<file path="config.mk">
export PLATFORM = ihp-sg13g2
export DESIGN_NAME = return_address_stack_flat
export DESIGN_NICKNAME = d
export VERILOG_FILES = /design/src/rtl/return_address_stack_if.sv /design/src/rtl/return_address_stack.sv /design/src/flat_wrapper.sv
export SDC_FILE = /design/constraint.sdc
export NUM_CORES = 1
export LEC_CHECK = 0
export ABC_CLOCK_PERIOD_IN_PS = 2100
export BUFFER_PORTS_ARGS = -buffer_cell sg13g2_buf_4
export CAP_MARGIN = 20
export CORE_ASPECT_RATIO = 1.25
export CORE_UTILIZATION = 62
export CTS_CLUSTER_DIAMETER = 30
export DETAILED_ROUTE_END_ITERATION = 16
export PLACE_DENSITY = 0.81
export SKIP_LAST_GASP = 1
export SYNTH_ARGS = -nofsm -noshare
export SYNTH_HDL_FRONTEND = slang
export SYNTH_SLANG_ARGS = --single-unit
</file>
<file path="constraint.sdc">
create_clock -name clk -period 2.1 [get_ports clk]
set_input_delay 0.105 -clock clk [delete_from_list [all_inputs] [get_ports clk]]
set_output_delay 0.105 -clock clk [all_outputs]
set_load 0.01 [all_outputs]
</file>
<file path="src/rtl/return_address_stack_if.sv">
// Return address stack bundle: control-unit push/pop request and
// stack status. master = control unit, slave = stack.
interface return_address_stack_if #(
    parameter int DEPTH = 8,
    parameter int AW    = 32
);
    localparam int CW = $clog2(DEPTH) + 1;

    logic          push;
    logic [AW-1:0] push_addr;
    logic          pop;
    logic [AW-1:0] top_address;
    logic          empty;
    logic          full;
    logic [CW-1:0] count;
    logic          overflow;
    logic          underflow;

    modport master (
        output push, push_addr, pop,
        input  top_address, empty, full, count,
        input  overflow, underflow
    );

    modport slave (
        input  push, push_addr, pop,
        output top_address, empty, full, count,
        output overflow, underflow
    );
endinterface

</file>
<file path="src/rtl/return_address_stack.sv">
// Hardware call stack feeding the RET path of PC-next selection.
// Ports: clk, reset (sync, active-high), ras (slave: push/pop/push_addr
// in; top_address/empty/full/count/overflow/underflow out).
// RAS_CIRCULAR_EN: push while full overwrites the oldest entry.
module return_address_stack #(
    parameter int DEPTH = 8,
    parameter int AW    = 32
) (
    input  logic                  clk,
    input  logic                  reset,
    return_address_stack_if.slave ras
);
    localparam int PW = $clog2(DEPTH);
    localparam int CW = PW + 1;
    localparam logic [CW-1:0] FULL_CNT = CW'(DEPTH);

    logic [AW-1:0] mem_q [DEPTH];
    logic [PW-1:0] sp_q, sp_d;
    logic [CW-1:0] count_q, count_d;
    logic          overflow_q, overflow_d;
    logic          underflow_q, underflow_d;

    logic          wr_en;
    logic [PW-1:0] wr_idx;
    logic [PW-1:0] top_idx;
    logic          is_empty, is_full;
    logic          do_replace, do_push, push_full;
    logic          do_pop, pop_empty;

    assign is_empty = (count_q == '0);
    assign is_full  = (count_q == FULL_CNT);
    assign top_idx  = sp_q - 1'b1;

    // Mutually exclusive operation decode. push+pop on an empty
    // stack degenerates to a plain push.
    assign do_replace = ras.push & ras.pop & ~is_empty;
    assign do_push    = ras.push & (ras.pop ? is_empty : ~is_full);
    assign push_full  = ras.push & ~ras.pop & is_full;
    assign do_pop     = ras.pop & ~ras.push & ~is_empty;
    assign pop_empty  = ras.pop & ~ras.push & is_empty;

    always_comb begin
        sp_d        = sp_q;
        count_d     = count_q;
        overflow_d  = overflow_q;
        underflow_d = underflow_q;
        wr_en       = 1'b0;
        wr_idx      = sp_q;
        unique case (1'b1)
            do_replace: begin
                wr_en  = 1'b1;
                wr_idx = top_idx;
            end
            do_push: begin
                wr_en   = 1'b1;
                sp_d    = sp_q + 1'b1;
                count_d = count_q + 1'b1;
            end
            push_full: begin
                overflow_d = 1'b1;
`ifdef RAS_CIRCULAR_EN
                // Oldest entry sits at sp when full; overwrite it.
                wr_en = 1'b1;
                sp_d  = sp_q + 1'b1;
`endif
            end
            do_pop: begin
                sp_d    = sp_q - 1'b1;
                count_d = count_q - 1'b1;
            end
            pop_empty: begin
                underflow_d = 1'b1;
            end
            default: begin
            end
        endcase
    end

    always_ff @(posedge clk) begin
        if (reset) begin
            sp_q        <= '0;
            count_q     <= '0;
            overflow_q  <= 1'b0;
            underflow_q <= 1'b0;
        end else begin
            sp_q        <= sp_d;
            count_q     <= count_d;
            overflow_q  <= overflow_d;
            underflow_q <= underflow_d;
        end
    end

    // Entry storage is deliberately not cleared by reset.
    always_ff @(posedge clk) begin
        if (!reset && wr_en) begin
            mem_q[wr_idx] <= ras.push_addr;
        end
    end

    assign ras.top_address = is_empty ? '0 : mem_q[top_idx];
    assign ras.empty       = is_empty;
    assign ras.full        = is_full;
    assign ras.count       = count_q;
    assign ras.overflow    = overflow_q;
    assign ras.underflow   = underflow_q;
endmodule

</file>
<file path="src/flat_wrapper.sv">
// flat-port wrapper written by rule: the top's interface ports become plain ports
module return_address_stack_flat 
#(
    parameter int DEPTH = 8,
    parameter int AW    = 32
)
  (clk, reset, ras_push, ras_push_addr, ras_pop, ras_top_address, ras_empty, ras_full, ras_count, ras_overflow, ras_underflow);
  return_address_stack_if #(.DEPTH(DEPTH), .AW(AW)) ras_i ();
  input  logic clk;
  input  logic reset;
  input wire logic [$bits(ras_i.push)-1:0] ras_push;
  input wire logic [$bits(ras_i.push_addr)-1:0] ras_push_addr;
  input wire logic [$bits(ras_i.pop)-1:0] ras_pop;
  output wire logic [$bits(ras_i.top_address)-1:0] ras_top_address;
  output wire logic [$bits(ras_i.empty)-1:0] ras_empty;
  output wire logic [$bits(ras_i.full)-1:0] ras_full;
  output wire logic [$bits(ras_i.count)-1:0] ras_count;
  output wire logic [$bits(ras_i.overflow)-1:0] ras_overflow;
  output wire logic [$bits(ras_i.underflow)-1:0] ras_underflow;
  assign ras_i.push = ras_push;
  assign ras_i.push_addr = ras_push_addr;
  assign ras_i.pop = ras_pop;
  assign ras_top_address = ras_i.top_address;
  assign ras_empty = ras_i.empty;
  assign ras_full = ras_i.full;
  assign ras_count = ras_i.count;
  assign ras_overflow = ras_i.overflow;
  assign ras_underflow = ras_i.underflow;
  return_address_stack #(.DEPTH(DEPTH), .AW(AW)) u_core (.clk(clk), .reset(reset), .ras(ras_i));
endmodule
</file>
# --- Word level (Yosys, flattened, before mapping) ---
# Memory sizes are Yosys's and may differ from the RTL's.
# Cells that the tools add are included.
totals:
  reg_bits: 9
  latch_bits: 0
  ramBits: 256
  rom_bits: 0
  in_bits: 36
  out_inout_bits: 40
  elab_cells: 35
  memories: 1
classes:
  add_sub_neg: 4
  multipliers: 0
  div_mod_pow: 0
  order_cmp: 0
  eq_ne: 1
  n_shift: 0
  muxes: 8
  n_bitwise: 12
  n_reduce_logical: 5
mem_list:
  columns: ["memory", "depth", "width", "read_ports", "rd_clocked_by_memory_dff", "wr", "line", "source"]
  rows:
  - ["u_core.mem_q", 8, 32, 1, 0, 1, "return_address_stack.sv:17", "logic [AW-1:0] mem_q [DEPTH];"]
ops:
  columns: ["cell", "n"]
  rows:
  - ["$mux 32", 1]
  - ["$and 1x1->1", 8]
  - ["$pmux 4 s2", 1]
  - ["$pmux 3 s2", 1]
  - ["$add 4x1->4 const B", 1]
  - ["$eq 4x4->1 const B", 1]
  - ["$logic_not 4->1", 1]
  - ["$mux 1", 4]
  - ["$not 1->1", 4]
  - ["$sub 4x1->4 const B", 1]
  - ["$add 3x1->3 const B", 1]
  - ["$mux 3", 1]
  - ["$sub 3x1->3 const B", 1]
  - ["$reduce_bool 2->1", 1]
  - ["$reduce_or 2->1", 1]
  - ["$logic_and 1x1->1", 1]
  - ["$logic_not 1->1", 1]

# --- Logic depth before layout (Yosys ltp) ---
# Gate-level depths: netlist (run 1).
logic_depth:
  ltp_word: 9
  mapped_depth: 9

# --- Worst setup path before layout (run 1) ---
# OpenSTA, ideal clock, no wires.
synth_timing:
  kind: "flip-flop to flip-flop"
  startpoint: "register u_core.count_q[0], in the netlist u_core.ras.count[0]"
  endpoint: "memory u_core.mem_q[1][0]"
  setup_time_ns: 0.122
  arrival_ns: 1.358
  t_required_ns: 1.978
  setup_slack_ns: 0.620
  path_stages_with_launch: 9
  synth_period_minus_slack_ns: 1.480
  cell_sequence: "dfrbpq_1 > buf_16 > or3_1 > a221oi_1 > o21ai_1 > buf_2 > nor3_2 > buf_8 > mux2_1"
synth_between:
  elab_chain_len: 9
synth_rtl:
  columns: ["item", "line", "source"]
  rows:
  - ["start, declared", "return_address_stack.sv:19", "logic [CW-1:0] count_q, count_d;"]
  - ["start signal, assigned", "return_address_stack.sv:87", "count_q <= count_d;"]
  - ["$eq 4x4->1", "return_address_stack.sv:31", "assign is_full = (count_q == FULL_CNT);"]
  - ["$not 1->1", "return_address_stack.sv:37", "assign do_push = ras.push & (ras.pop ? is_empty : ~is_full);"]
  - ["$mux 1", "return_address_stack.sv:37", null]
  - ["$and 1x1->1", "return_address_stack.sv:37", null]
  - ["$reduce_or 2->1 (no source line)", null, null]
  - ["$mux 1", "return_address_stack.sv:49", "unique case (1'b1)"]
  - ["$logic_and 1x1->1", "return_address_stack.sv:95", "if (!reset && wr_en) begin"]
  - ["$mux 1", "return_address_stack.sv:95", null]
  - ["$mux 1 (not written as such)", "return_address_stack.sv:96", "mem_q[wr_idx] <= ras.push_addr;"]
  - ["end, declared", "return_address_stack.sv:17", null]
# Several ways; a longest one is shown, not always the timed one.

# --- Worst setup path in the final report (run 1) ---
layout_timing:
  startpoint: "register u_core.sp_q[0]"
  endpoint: "output port ras_top_address[27]"
layout_between:
  elab_chain_len: 3
layout_rtl:
  columns: ["item", "line", "source"]
  rows:
  - ["start, declared", "return_address_stack.sv:18", "logic [PW-1:0] sp_q, sp_d;"]
  - ["start signal, assigned", "return_address_stack.sv:86", "sp_q <= sp_d;"]
  - ["$sub 3x1->3", "return_address_stack.sv:32", "assign top_idx = sp_q - 1'b1;"]
  - ["$mem_v2 8x32", null, null]
  - ["$mux 32", "return_address_stack.sv:100", "assign ras.top_address = is_empty ? '0 : mem_q[top_idx];"]
  - ["end, declared", "flat_wrapper.sv:14", "output wire logic [$bits(ras_i.top_address)-1:0] ras_top_address;"]
# Every way passes these cells.

==> results of run 1 <==
==> flip-flops by register name, indices dropped and copies added (netlist names) <==
| name | flops |
|---|---|
| u_core.ras.underflow | 1 |
| u_core.ras.overflow | 1 |
| u_core.mem_q | 256 |
| u_core.sp_q | 3 |
| u_core.ras.count | 4 |
==> where the power goes <==
part | internal [mW] | switching (mW)
clock | 6.10 | 2.17
combinational | 2.85 | 1.92
sequential | 9.67 | 0.769
==> through the flow <==
step	instances	utilization (%)	hold slack, ns	setup slack [ns]	instance area (µm²)
global placement	1177	69.9	0.281	0.264	25300
detailed placement	1177	69.9	0.281	0.232	25300
global route	1331	83.0	0.0199	0.00779	30000
floorplan	1110	-	0.266	0.620	24700
finish	1331	83.0	0.0193	0.134	30000
CTS	1329	82.9	0.00427	0.0358	30000
==> logic make-up after synthesis <==
group	after synthesis	share of synthesized area [%]
xor gates and xnor gates	7	0.447
and+or+nand+nor	109	4.00
buffers and inverters	95	5.13
muxes	324	31.5
other	1	0.0319
DFF	265	57.1
AOI/OAI and AO/OA	45	1.87
==> critical path: stages (launching register included) <==
cell,delay (ns)
dfrbpq_1,0.23
buf_2,0.20
buf_2,0.23
buf_4,0.22
mux4_1,0.18
nand2_1,0.09
a21oi_1,0.17
buf_4,0.15
==> placed cells by master (no fill, tap or decap), types with 2 or more instances in the layout <==
master	Yosys	layout
xor2_1	3	3
buf_4	1	76
or4_1	2	2
mux2_1	260	260
buf_16	1	82
nor2_2	6	6
inv_4	0	6
and2_1	3	3
a21oi_1	36	36
xnor2_1	4	4
mux4_1	64	64
buf_1	55	62
buf_2	8	20
buf_8	26	13
inv_1	4	11
nor3_1	3	3
nand3_1	3	3
or3_1	2	2
dfrbpq_1	265	265
inv_2	0	13
dlygate4sd3_1	0	33
tiehi	1	265
o21ai_1	5	5
nand2_1	65	65
nor3_2	2	2
nand4_1	2	2
nor2_1	14	14
nand2b_1	2	2
a221oi_1	3	3
nor2b_1	2	2
==> layer usage <==
layer | routed length, µm | vias to the layer above | track usage [%]
Metal2 | 24200 | 3501 | 28.7
Metal5 | 0 | - | 0
Metal3 | 16000 | 94 | 15.0
Metal4 | 484 | 0 | 0.0343
Metal1 | - | 4010 | -
==> what timing repair did <==
action / CTS / global route
pin swaps: 0 / 1
setup endpoints to repair: 13 / 10
setup buffers: 0 / 2
hold buffers: 33 / 0
endpoints found under the hold margin: 265 / 0
gates resized for setup: 3 / 4
==> area by class of cell <==
type                    count  area, µm²  share of cell area (%)
clock buffers              93       3980                    13.3
clock inverters            26        198                   0.659
inverters                   4       21.8                  0.0725
multi-input cells         485       8590                    28.6
flip-flops and latches    265      13000                    43.2
tie cells                 265       1920                    6.41
repair buffers            193       2320                    7.73
==> final timing paths <==
kind	from	to	slack, ns	depth (start not counted)
worst max-delay path	u_core.sp_q[0]	ras_top_address[27]	0.13	7
worst min-delay path	ras_push	u_core.ras.underflow	0.02	4
worst min register to register	u_core.ras.overflow	u_core.ras.overflow	0.29	2
worst max register to register	u_core.ras.count[0]	u_core.mem_q[3][8]	0.22	7
==> Yosys cell counts <==
cell type	number	area share, %
a21oi_1	36	1.4
a221oi_1	3	0.19
a22oi_1	1	0.048
and2_1	3	0.12
buf_1	55	1.8
buf_16	1	0.20
buf_2	8	0.32
buf_4	1	0.064
buf_8	26	2.7
dfrbpq_1	265	57
inv_1	4	0.096
mux2_1	260	21
mux4_1	64	11
nand2_1	65	2.1
nand2_2	1	0.048
nand2b_1	2	0.080
nand3_1	3	0.12
nand3b_1	1	0.056
nand4_1	2	0.096
nor2_1	14	0.45
nor2_2	6	0.29
nor2b_1	2	0.080
nor3_1	3	0.12
nor3_2	2	0.14
nor4_2	1	0.096
o21ai_1	5	0.20
or3_1	2	0.11
or4_1	2	0.13
tiehi	1	0.032
xnor2_1	4	0.26
xor2_1	3	0.19
==> results_tabular.tex, run 1 <==
\begin{tabular}{lr}
\hline
Metric & Value \\
\hline
\multicolumn{2}{l}{\textbf{Global routing}} \\
\quad Antenna violations before repair & 0 \\
\quad Via count of the first global-routing pass & 8,284 \\
\quad Overflow left after global routing & 0 \\
\quad First-pass GRT wire length & around 62,000 µm \\
\quad Largest net degree at the start of global routing & 17 \\
\quad Total GRT Usage & 10.6\% \\
\multicolumn{2}{l}{\textbf{Hold path}} \\
\quad Class of the most critical hold timing path & in2reg \\
\multicolumn{2}{l}{\textbf{Timing}} \\
\quad Final critical-path required period & 1.97 ns \\
\quad Transition at the pin with the smallest max-transition slack & 0.387 ns \\
\quad Slew Viols, Final & 0 \\
\quad Achievable Freq & 509 MHz \\
\quad Period utilization & between 90\% and 100\% \\
\quad Worst-case clock skew & roughly 0.0080 ns \\
\quad Number of endpoints with negative hold slack in the final report & 0 \\
\quad Pins over their fanout limit & 1 \\
\quad Setup repair after global routing missed its margin & false \\
\quad Worst rel slew slack & between 80\% and 90\% \\
\quad Setup TNS & 0 ns \\
\quad Setup violation total in the final timing report & 0 \\
\multicolumn{2}{l}{\textbf{Power and ir drop}} \\
\quad Leakage Power & 688 nW \\
\quad Peak supply drop & 11.3 mV \\
\quad Power per standard cell area & 783 nW/µm² \\
\quad Total power of the final layout & 23.5 mW \\
\multicolumn{2}{l}{\textbf{Logic synthesis}} \\
\quad Synthesis-stage register bit count & roughly 270 \\
\quad Post-synthesis cell count & 846 \\
\quad Post-synthesis area per instance & around 27 µm² \\
\quad Sequential share of the synthesized area & 57.1\% \\
\quad Yosys cell types & 31 \\
\quad Synthesized cell area & 22,800 µm² \\
\quad Total of warnings raised by yosys & 1 \\
\multicolumn{2}{l}{\textbf{Die}} \\
\quad Height of the die & 249 µm \\
\quad Initial core utilization & between 60\% and 70\% \\
\quad Die Width & approximately 210 µm \\
\quad Ports & 76 \\
\quad Number of tapcells & 0 \\
\quad Placeable Area & 36,200 µm² \\
\quad Area of the die & 51,400 µm² \\
\quad Cell Rows & 56 \\
\multicolumn{2}{l}{\textbf{Detailed routing}} \\
\quad Number of design-rule violations left by the first detailed-router iteration & 344 \\
\quad Routed wirelength normalized by instance count & just over 30 µm \\
\quad DRC violation count after routing & 0 \\
\quad Via density per instance & 5.71 \\
\quad DRT Wirelength & 40,700 µm \\
\quad Count of vias placed by the detailed router & 7,605 \\
\quad Antenna Violating Nets Remaining & 0 \\
\quad Drt first pass iters & 5 \\
\multicolumn{2}{l}{\textbf{Clock tree}} \\
\quad Clock transition at the registers of the reported paths & around 0.020 ns \\
\quad TritonCTS clock tree & done \\
\quad CTS HTree Levels & 4 \\
\quad Later-pin clock latency in the skew report & 0.39 ns \\
\quad Clock tree root driver cell & buf\_8 \\
\quad Sinks on Clock Net & 265 \\
\quad CTS Buf Count & 78 \\
\quad Buffer depth of the longest clock path & 3 \\
\multicolumn{2}{l}{\textbf{Job}} \\
\quad Max capacitance violation total & 0 \\
\multicolumn{2}{l}{\textbf{Setup path}} \\
\quad Required time of the critical path & 2.00 ns \\
\quad Crit Path Max Fanout & 8 \\
\quad Worst Path Class, Setup & reg2out \\
\quad Data arrival time of the worst path & about 1.9 ns \\
\quad Element type at the critical path start & flop \\
\quad Critical Path Sink Type & output port \\
\multicolumn{2}{l}{\textbf{Finish}} \\
\quad Final layout net count & about 1.3k \\
\quad Area Overhead vs Synth & 31.9\% \\
\quad Ant diodes & 0 \\
\quad Fraction of final layout cells sized beyond drive strength 1 & between 10\% and 20\% \\
\quad Filler cells & 1,093 \\
\multicolumn{2}{l}{\textbf{Run status}} \\
\quad Violations in the final reports & fanout limit \\
\quad Result of the run & complete, but fails checks \\
\multicolumn{2}{l}{\textbf{Place}} \\
\quad Number of buffers added on ports & 75 \\
\quad HPWL after DPL & 26,800 µm \\
\quad Routability Congestion & 0.471 \\
\hline
\end{tabular}
Note: power is estimated with default switching activity, not from simulation.
==> run 2, diff against run 1 <==
ABC_AREA = 1   (was not set)
PLACE_DENSITY = 0.82   (was 0.81)
==> results_tabular.tex, run 2 <==
\begin{tabular}{lr}
\hline
Metric & Value \\
\hline
\multicolumn{2}{l}{\textbf{Setup path}} \\
\quad Cell seen most often among critical-path stages & buf\_1 \\
\quad Worst Path Class, Setup & reg2out \\
\quad Chain of cells forming the critical path & nor2b\_1 > buf\_1 > buf\_1 > buf\_1 > a22oi\_1 > and2\_1 > a221oi\_1 > buf\_4 \\
\quad R2R Path End & u\_core.mem\_q[7][10] \\
\quad Worst r2r src & u\_core.ras.count[1] \\
\quad Number of cells on the worst reg-to-reg path & 10 \\
\quad Critical Path Sink Type & output port \\
\quad Required time of the critical path & 2.00 ns \\
\quad Worst R2R Setup Slack & 0.19 ns \\
\quad Crit Path Max Fanout & 7 \\
\quad Data arrival time of the worst path & 1.93 ns \\
\quad Element type at the critical path start & flop \\
\quad Slowest cell on the critical path & dfrbpq\_1 \\
\quad Critical Path Max Stage Delay & $\sim$0.26 ns \\
\multicolumn{2}{l}{\textbf{Finish}} \\
\quad Filler cells & 1,096 \\
\quad Fraction of final layout cells sized beyond drive strength 1 & 13.2\% \\
\quad Ant diodes & 0 \\
\quad Leading cell types in the layout, fill and taps excluded & nand2\_1, dfrbpq\_1, tiehi \\
\quad Non-filler instance count after layout & 1,747 \\
\quad Final layout net count & 1,742 \\
\quad Final std cell area, no fill & 28,900 µm² \\
\quad Fin util & 84.9\% \\
\quad Most common cell after layout, fill and taps aside & nand2\_1 \\
\quad Area Overhead vs Synth & 33.3\% \\
\quad Register bank with the most flops & u\_core.mem\_q \\
\quad Max reg flops & between 200 and 300 \\
\multicolumn{2}{l}{\textbf{Detailed routing}} \\
\quad DRT Wirelength & 47,500 µm \\
\quad Number of design-rule violations left by the first detailed-router iteration & between 700 and 800 \\
\quad Metal3 wire length & 18,500 µm \\
\quad Routed wirelength normalized by instance count & 27.2 µm \\
\quad Count of vias placed by the detailed router & 10.8k \\
\quad DRC violation count after routing & 0 \\
\quad Total Metal4 wirelength after detailed routing & slightly below 4000 µm \\
\quad Antenna Violating Nets Remaining & 0 \\
\quad Drt first pass iters & 5 \\
\quad Post-route Metal2 wirelength & 25,100 µm \\
\quad Via density per instance & 6.18 \\
\multicolumn{2}{l}{\textbf{Timing}} \\
\quad Transition at the pin with the smallest max-transition slack & 0.293 ns \\
\quad Worst rel slew slack & 88.3\% \\
\quad Achievable Freq & 491 MHz \\
\quad Minimum setup slack in the final design & around 0.063 ns \\
\quad Final hold slack & roughly 0.035 ns \\
\quad Number of endpoints with negative hold slack in the final report & 0 \\
\quad Setup TNS & 0 ns \\
\quad Pins over their fanout limit & 1 \\
\quad Period utilization & 97.0\% \\
\quad Setup violation total in the final timing report & 0 \\
\quad Final critical-path required period & 2.04 ns \\
\quad Worst-case clock skew & 0.0147 ns \\
\quad Slew Viols, Final & 0 \\
\quad Setup repair after global routing missed its margin & true \\
\multicolumn{2}{l}{\textbf{Die}} \\
\quad Number of tapcells & 0 \\
\quad Cell Rows & 54 \\
\quad Die Width & between 200 and 250 µm \\
\quad Initial core utilization & a little under two thirds \\
\quad Height of the die & 244 µm \\
\quad Placeable Area & 34,100 µm² \\
\quad Area of the die & 49,400 µm² \\
\quad Ports & 76 \\
\multicolumn{2}{l}{\textbf{Logic synthesis}} \\
\quad Portion of synthesized cell area occupied by the leading cell type & 59.8\% \\
\quad Post-synthesis area per instance & roughly 18 µm² \\
\quad Total of warnings raised by yosys & 1 \\
\quad Synthesis-stage register bit count & 265 \\
\quad Cell accounting for the most synthesized area & dfrbpq\_1 \\
\quad Sequential share of the synthesized area & $\sim$60\% \\
\quad Post-synthesis cell count & about 1.2k \\
\quad Area contributors post-synth & dfrbpq\_1, o21ai\_1, nand2\_1 \\
\quad Synth top cells by count & nand2\_1, dfrbpq\_1, o21ai\_1, a22oi\_1, nand3\_1 \\
\quad Yosys cell types & 27 \\
\quad Most repeated cell in the gate-level netlist after synthesis & nand2\_1 \\
\quad Top\_reg\_cell synth & dfrbpq\_1 \\
\quad Synthesized cell area & about 22,000 µm² \\
\multicolumn{2}{l}{\textbf{Global routing}} \\
\quad Antenna violations before repair & 0 \\
\quad Via count of the first global-routing pass & 10.7k \\
\quad First-pass GRT wire length & 74,200 µm \\
\quad Total GRT Usage & 12.8\% \\
\quad Largest net degree at the start of global routing & 17 \\
\quad Overflow left after global routing & 0 \\
\multicolumn{2}{l}{\textbf{Hold path}} \\
\quad Min-delay src & ras\_push\_addr[3] \\
\quad Class of the most critical hold timing path & in2reg \\
\quad Min-Delay Endpoint & u\_core.mem\_q[0][3] \\
\quad Depth of the worst hold-timing path & 3 \\
\multicolumn{2}{l}{\textbf{Clock tree}} \\
\quad CTS HTree Levels & 4 \\
\quad CTS Buf Count & 76 \\
\quad Clock tree root driver cell & buf\_8 \\
\quad Sinks on Clock Net & 265 \\
\quad Buffer depth of the longest clock path & 3 \\
\quad Later-pin clock latency in the skew report & 0.39 ns \\
\quad Clock transition at the registers of the reported paths & 0.02 ns \\
\quad TritonCTS clock tree & done \\
\quad Post-CTS Setup Bufs & 0 \\
\multicolumn{2}{l}{\textbf{Place}} \\
\quad Number of buffers added on ports & 75 \\
\quad HPWL after DPL & 32,100 µm \\
\quad Instance area at placement & 24,800 µm² \\
\quad Worst slack at placement & 0.124 ns \\
\quad Routability Congestion & 0.481 \\
\quad Cell total after placement & roughly 1.6k \\
\multicolumn{2}{l}{\textbf{Power and ir drop}} \\
\quad Power per standard cell area & 774 nW/µm² \\
\quad Total power of the final layout & 22.4 mW \\
\quad Leakage Power & 589 nW \\
\quad Peak supply drop & approximately 12 mV \\
\multicolumn{2}{l}{\textbf{Job}} \\
\quad Max capacitance violation total & 0 \\
\multicolumn{2}{l}{\textbf{Run status}} \\
\quad Result of the run & complete, but fails checks \\
\quad Violations in the final reports & fanout limit \\
\hline
\end{tabular}
[run 2: changes by cell type after synthesis, sizes merged, moves of 47 or more]
| cell | delta |
|---|---|
| a22oi | +109 |
| mux2 | -260 |
| mux4 | -64 |
| nand2 | +235 |
| nand3 | +47 |
| o21ai | +259 |
[run 2: layout make-up]
type / count / area (µm²) / share of cell area, %
sequential: 265 / 13000 / 44.8
tie: 265 / 1920 / 6.64
multi-input combinational: 820 / 7300 / 25.2
timing repair buffer: 230 / 2390 / 8.27
inverter: 48 / 267 / 0.921
clock buffer: 89 / 3860 / 13.3
clock inverter: 30 / 216 / 0.746
[run 2: routing by layer]
metal	vias up	track usage [%]	share of wire (%)
Metal1	5248	-	-
Metal2	4993	34.7	53
Metal3	547	17.5	39
Metal4	4	1.40	8.2
Metal5	-	0	0.065
[run 2: cell families (layout without fill, tap and decap cells)]
group,count (synthesis),in the layout,synth area share [%]
compound gates,403,403,18.1
xor+xnor,5,5,0.334
buf+inv,146,397,6.55
flops,265,265,59.8
other cells,1,265,0.0334
simple gates,412,412,15.2
[run 2: worst max path at each step]
stage                                   start             endpoint  slack (ns)
after floorplan           u_core.ras.count[0]  u_core.mem_q[0][10]        0.80
after global placement    u_core.ras.count[2]  u_core.mem_q[4][13]        0.36
after detailed placement  u_core.ras.count[1]   u_core.mem_q[7][5]        0.12
after CTS                      u_core.sp_q[1]  ras_top_address[14]       -0.02
after global routing           u_core.sp_q[0]  ras_top_address[20]       -0.06
final                          u_core.sp_q[0]  ras_top_address[30]        0.06
[run 2: report_power, final]
group          switching, mW  total (mW)  internal, mW
Combinational           2.20        3.81          1.61
Clock                   2.16        8.09          5.93
Sequential             0.809        10.5          9.70
Total                   5.17        22.4          17.2
[run 2: timing repair]
action | CTS | global route
setup endpoints to repair | 11 | 30
hold buffers | 4 | 0
hold endpoints to repair | 3 | 0
resized for setup | 6 | 14
cloned | 0 | 0
[run 2: critical path: cells and delay by family, from the launching register on]
family	cells	cell delay [ns]
compound gates	2	0.28
buf+inv	4	0.73
flops	1	0.26
simple gates	2	0.29
==> run 3, diff against run 2 <==
ABC_CLOCK_PERIOD_IN_PS = 1900   (was 2100)
CORE_UTILIZATION = 60   (was 62)
GPL_ROUTABILITY_DRIVEN = 0   (was not set)
PLACE_DENSITY = 0.79   (was 0.82)
clock period = 1.9 ns   (was 2.1 ns; I/O delays follow)
==> results_tabular.tex, run 3 (synthesis results as in run 2) <==
\begin{tabular}{lr}
\hline
Metric & Value \\
\hline
\multicolumn{2}{l}{\textbf{Setup path}} \\
\quad Cell seen most often among critical-path stages & buf\_2 \\
\quad Number of cells on the worst reg-to-reg path & 12 \\
\quad Worst Path Class, Setup & reg2out \\
\quad CP Buf/Inv Count & 4 \\
\quad Element type at the critical path start & flop \\
\quad Worst R2R Setup Slack & 0.16 ns \\
\quad Chain of cells forming the critical path & nor2\_1 > xnor2\_1 > buf\_2 > buf\_2 > buf\_1 > nand3\_1 > and3\_1 > buf\_4 \\
\quad Kind of cell adding the most delay to the critical path & buffers and inverters \\
\quad CP Capture Point & ras\_top\_address[25] \\
\quad Crit Path Max Fanout & 8 \\
\quad Required time of the critical path & 1.80 ns \\
\quad Critical Path Max Stage Delay & 0.24 ns \\
\quad R2R Path End & u\_core.mem\_q[0][17] \\
\quad Data arrival time of the worst path & 1.73 ns \\
\quad Slowest cell on the critical path & dfrbpq\_1 \\
\quad CP startpoint & u\_core.sp\_q[0] \\
\quad Worst r2r src & u\_core.sp\_q[1] \\
\quad Critical Path Stages & 8 \\
\quad Critical Path Sink Type & output port \\
\multicolumn{2}{l}{\textbf{Detailed routing}} \\
\quad DRT Wirelength & 43,000 µm \\
\quad Via density per instance & 5.94 \\
\quad Drt first pass iters & 5 \\
\quad Number of design-rule violations left by the first detailed-router iteration & 658 \\
\quad Routed wirelength normalized by instance count & 25.0 µm \\
\quad DRC violation count after routing & 0 \\
\quad Antenna Violating Nets Remaining & 0 \\
\quad Count of vias placed by the detailed router & between 10k and 15k \\
\multicolumn{2}{l}{\textbf{Timing}} \\
\quad Final critical-path required period & 1.83 ns \\
\quad Worst rel slew slack & 90.2\% \\
\quad Setup repair after global routing missed its margin & true \\
\quad Worst-case clock skew & 0.00636 ns \\
\quad Achievable Freq & approximately 550 MHz \\
\quad Minimum setup slack in the final design & 0.0739 ns \\
\quad Number of endpoints with negative hold slack in the final report & 0 \\
\quad Period utilization & 96.1\% \\
\quad Final hold slack & 0.0625 ns \\
\quad Setup violation total in the final timing report & 0 \\
\quad Slew Viols, Final & 0 \\
\quad Pins over their fanout limit & 0 \\
\quad Transition at the pin with the smallest max-transition slack & 0.247 ns \\
\multicolumn{2}{l}{\textbf{Finish}} \\
\quad Area Overhead vs Synth & 28.7\% \\
\quad Fraction of final layout cells sized beyond drive strength 1 & 12.7\% \\
\quad Final layout net count & approximately 1.7k \\
\quad Most common cell after layout, fill and taps aside & nand2\_1 \\
\quad Ant diodes & 0 \\
\quad Final std cell area, no fill & 27,900 µm² \\
\quad Max reg flops & between 200 and 300 \\
\quad Non-filler instance count after layout & 1,722 \\
\quad Leading cell types in the layout, fill and taps excluded & nand2\_1, dfrbpq\_1, tiehi \\
\quad Register bank with the most flops & u\_core.mem\_q \\
\multicolumn{2}{l}{\textbf{Die}} \\
\quad Height of the die & $\sim$250 µm \\
\quad Ports & between 70 and 80 \\
\quad Area of the die & 50,800 µm² \\
\quad Placeable Area & between 30,000 and 40,000 µm² \\
\quad Initial core utilization & 61.6\% \\
\quad Number of tapcells & 0 \\
\quad Die Width & 205 µm \\
\quad Cell Rows & 55 \\
\multicolumn{2}{l}{\textbf{Clock tree}} \\
\quad Clock tree root driver cell & buf\_8 \\
\quad Later-pin clock latency in the skew report & 0.33 ns \\
\quad Clock transition at the registers of the reported paths & 0.02 ns \\
\quad CTS HTree Levels & 3 \\
\quad Post-CTS Setup Bufs & 0 \\
\quad Buffer depth of the longest clock path & 3 \\
\quad TritonCTS clock tree & done \\
\quad Sinks on Clock Net & $\sim$270 \\
\quad CTS Buf Count & 62 \\
\multicolumn{2}{l}{\textbf{Place}} \\
\quad Worst slack at placement & approximately 0.18 ns \\
\quad Number of buffers added on ports & 75 \\
\quad HPWL after DPL & 30,400 µm \\
\quad Cell total after placement & 1,617 \\
\quad Instance area at placement & 24,700 µm² \\
\multicolumn{2}{l}{\textbf{Power and ir drop}} \\
\quad Clock group share of total power & 31.2\% \\
\quad Sequential cell fraction of total power & 50.9\% \\
\quad Power per standard cell area & 813 nW/µm² \\
\quad Peak supply drop & 24.1 mV \\
\quad Logic pwr share & 17.9\% \\
\quad Switching pwr & between 5 and 6 mW \\
\quad Switching part of the total power & a little under a quarter \\
\quad Leakage Power & 676 nW \\
\quad Cell internal pwr & about 18 mW \\
\multicolumn{2}{l}{\textbf{Hold path}} \\
\quad Class of the most critical hold timing path & in2reg \\
\multicolumn{2}{l}{\textbf{Run status}} \\
\quad Result of the run & finished clean \\
\multicolumn{2}{l}{\textbf{Global routing}} \\
\quad Via count of the first global-routing pass & between 9k and 10k \\
\quad Overflow left after global routing & 0 \\
\quad Largest net degree at the start of global routing & 9 \\
\quad Antenna violations before repair & 0 \\
\quad Total GRT Usage & 11.2\% \\
\quad First-pass GRT wire length & 67,600 µm \\
\multicolumn{2}{l}{\textbf{Job}} \\
\quad Max capacitance violation total & 0 \\
\hline
\end{tabular}
==> run 3: cell types whose count changed in the layout (fill, tap and decap cells not counted), sizes merged <==
| cell | change |
|---|---|
| buf | -22 |
| dlygate4sd3 | -2 |
| inv | -1 |
==> run 3: what timing repair did <==
action	4_1_cts	5_1_grt
hold buffers	2	0
endpoints found under the setup margin	14	27
resized for setup	10	16
hold endpoints to repair	3	0
==> run 3: how the worst min path moves through the flow <==
| stage | start | to | slack (ns) | depth (start not counted) |
|---|---|---|---|---|
| 6_report | ras_push | u_core.ras.underflow | 0.06 | 4 |
| 3_3_place_gp | reset | u_core.ras.overflow | 0.24 | 2 |
| 4_1_cts | ras_push | u_core.ras.underflow | 0.04 | 4 |
| 5_1_grt | ras_push_addr[0] | u_core.mem_q[1][0] | 0.07 | 3 |
| 3_5_place_dp | reset | u_core.ras.overflow | 0.24 | 2 |
| 2_1_floorplan | reset | u_core.ras.overflow | 0.15 | 1 |
==> run 3: final cells by class <==
type / instances / area [µm²]
Clock buffer: 74 / 2990
Clock inverter: 29 / 196
Fill cell: 1362 / 7290
Inverter: 48 / 267
Multi-Input combinational cell: 820 / 7300
Sequential cell: 265 / 13000
Tie cell: 265 / 1920
Timing Repair Buffer: 221 / 2280
==> run 3: tightest hold or removal path, stage by stage <==
cell and delay [ns]:
buf_4 0.08, nor2_2 0.07, a21oi_1 0.08, nor2_1 0.03
==> run 3: metal layers <==
metal	wire [µm]	GRT usage, %	up-vias
Metal5	14	0	-
Metal1	-	-	5179
Metal4	1940	0.113	4
Metal2	23700	30.4	4698
Metal3	17300	16.0	348
==> run 3: power groups by stage <==
stage               Clock, mW  Sequential (mW)  Combinational, mW
CTS                      7.11             11.6               4.03
global route             7.35             11.7               4.55
floorplan                   0             11.3               2.57
finish                   7.09             11.6               4.06
detailed placement          0             11.6               3.93
global placement            0             11.6               3.76
==> run 3: metrics by stage <==
stage	setup TNS [ns]	total power, mW	util [%]
2_1_floorplan	0	13.9	-
3_3_place_gp	0	15.3	70.0
3_5_place_dp	0	15.5	70.0
4_1_cts	0	22.7	79.2
5_1_grt	-0.186	23.6	79.3
6_report	0	22.7	79.3
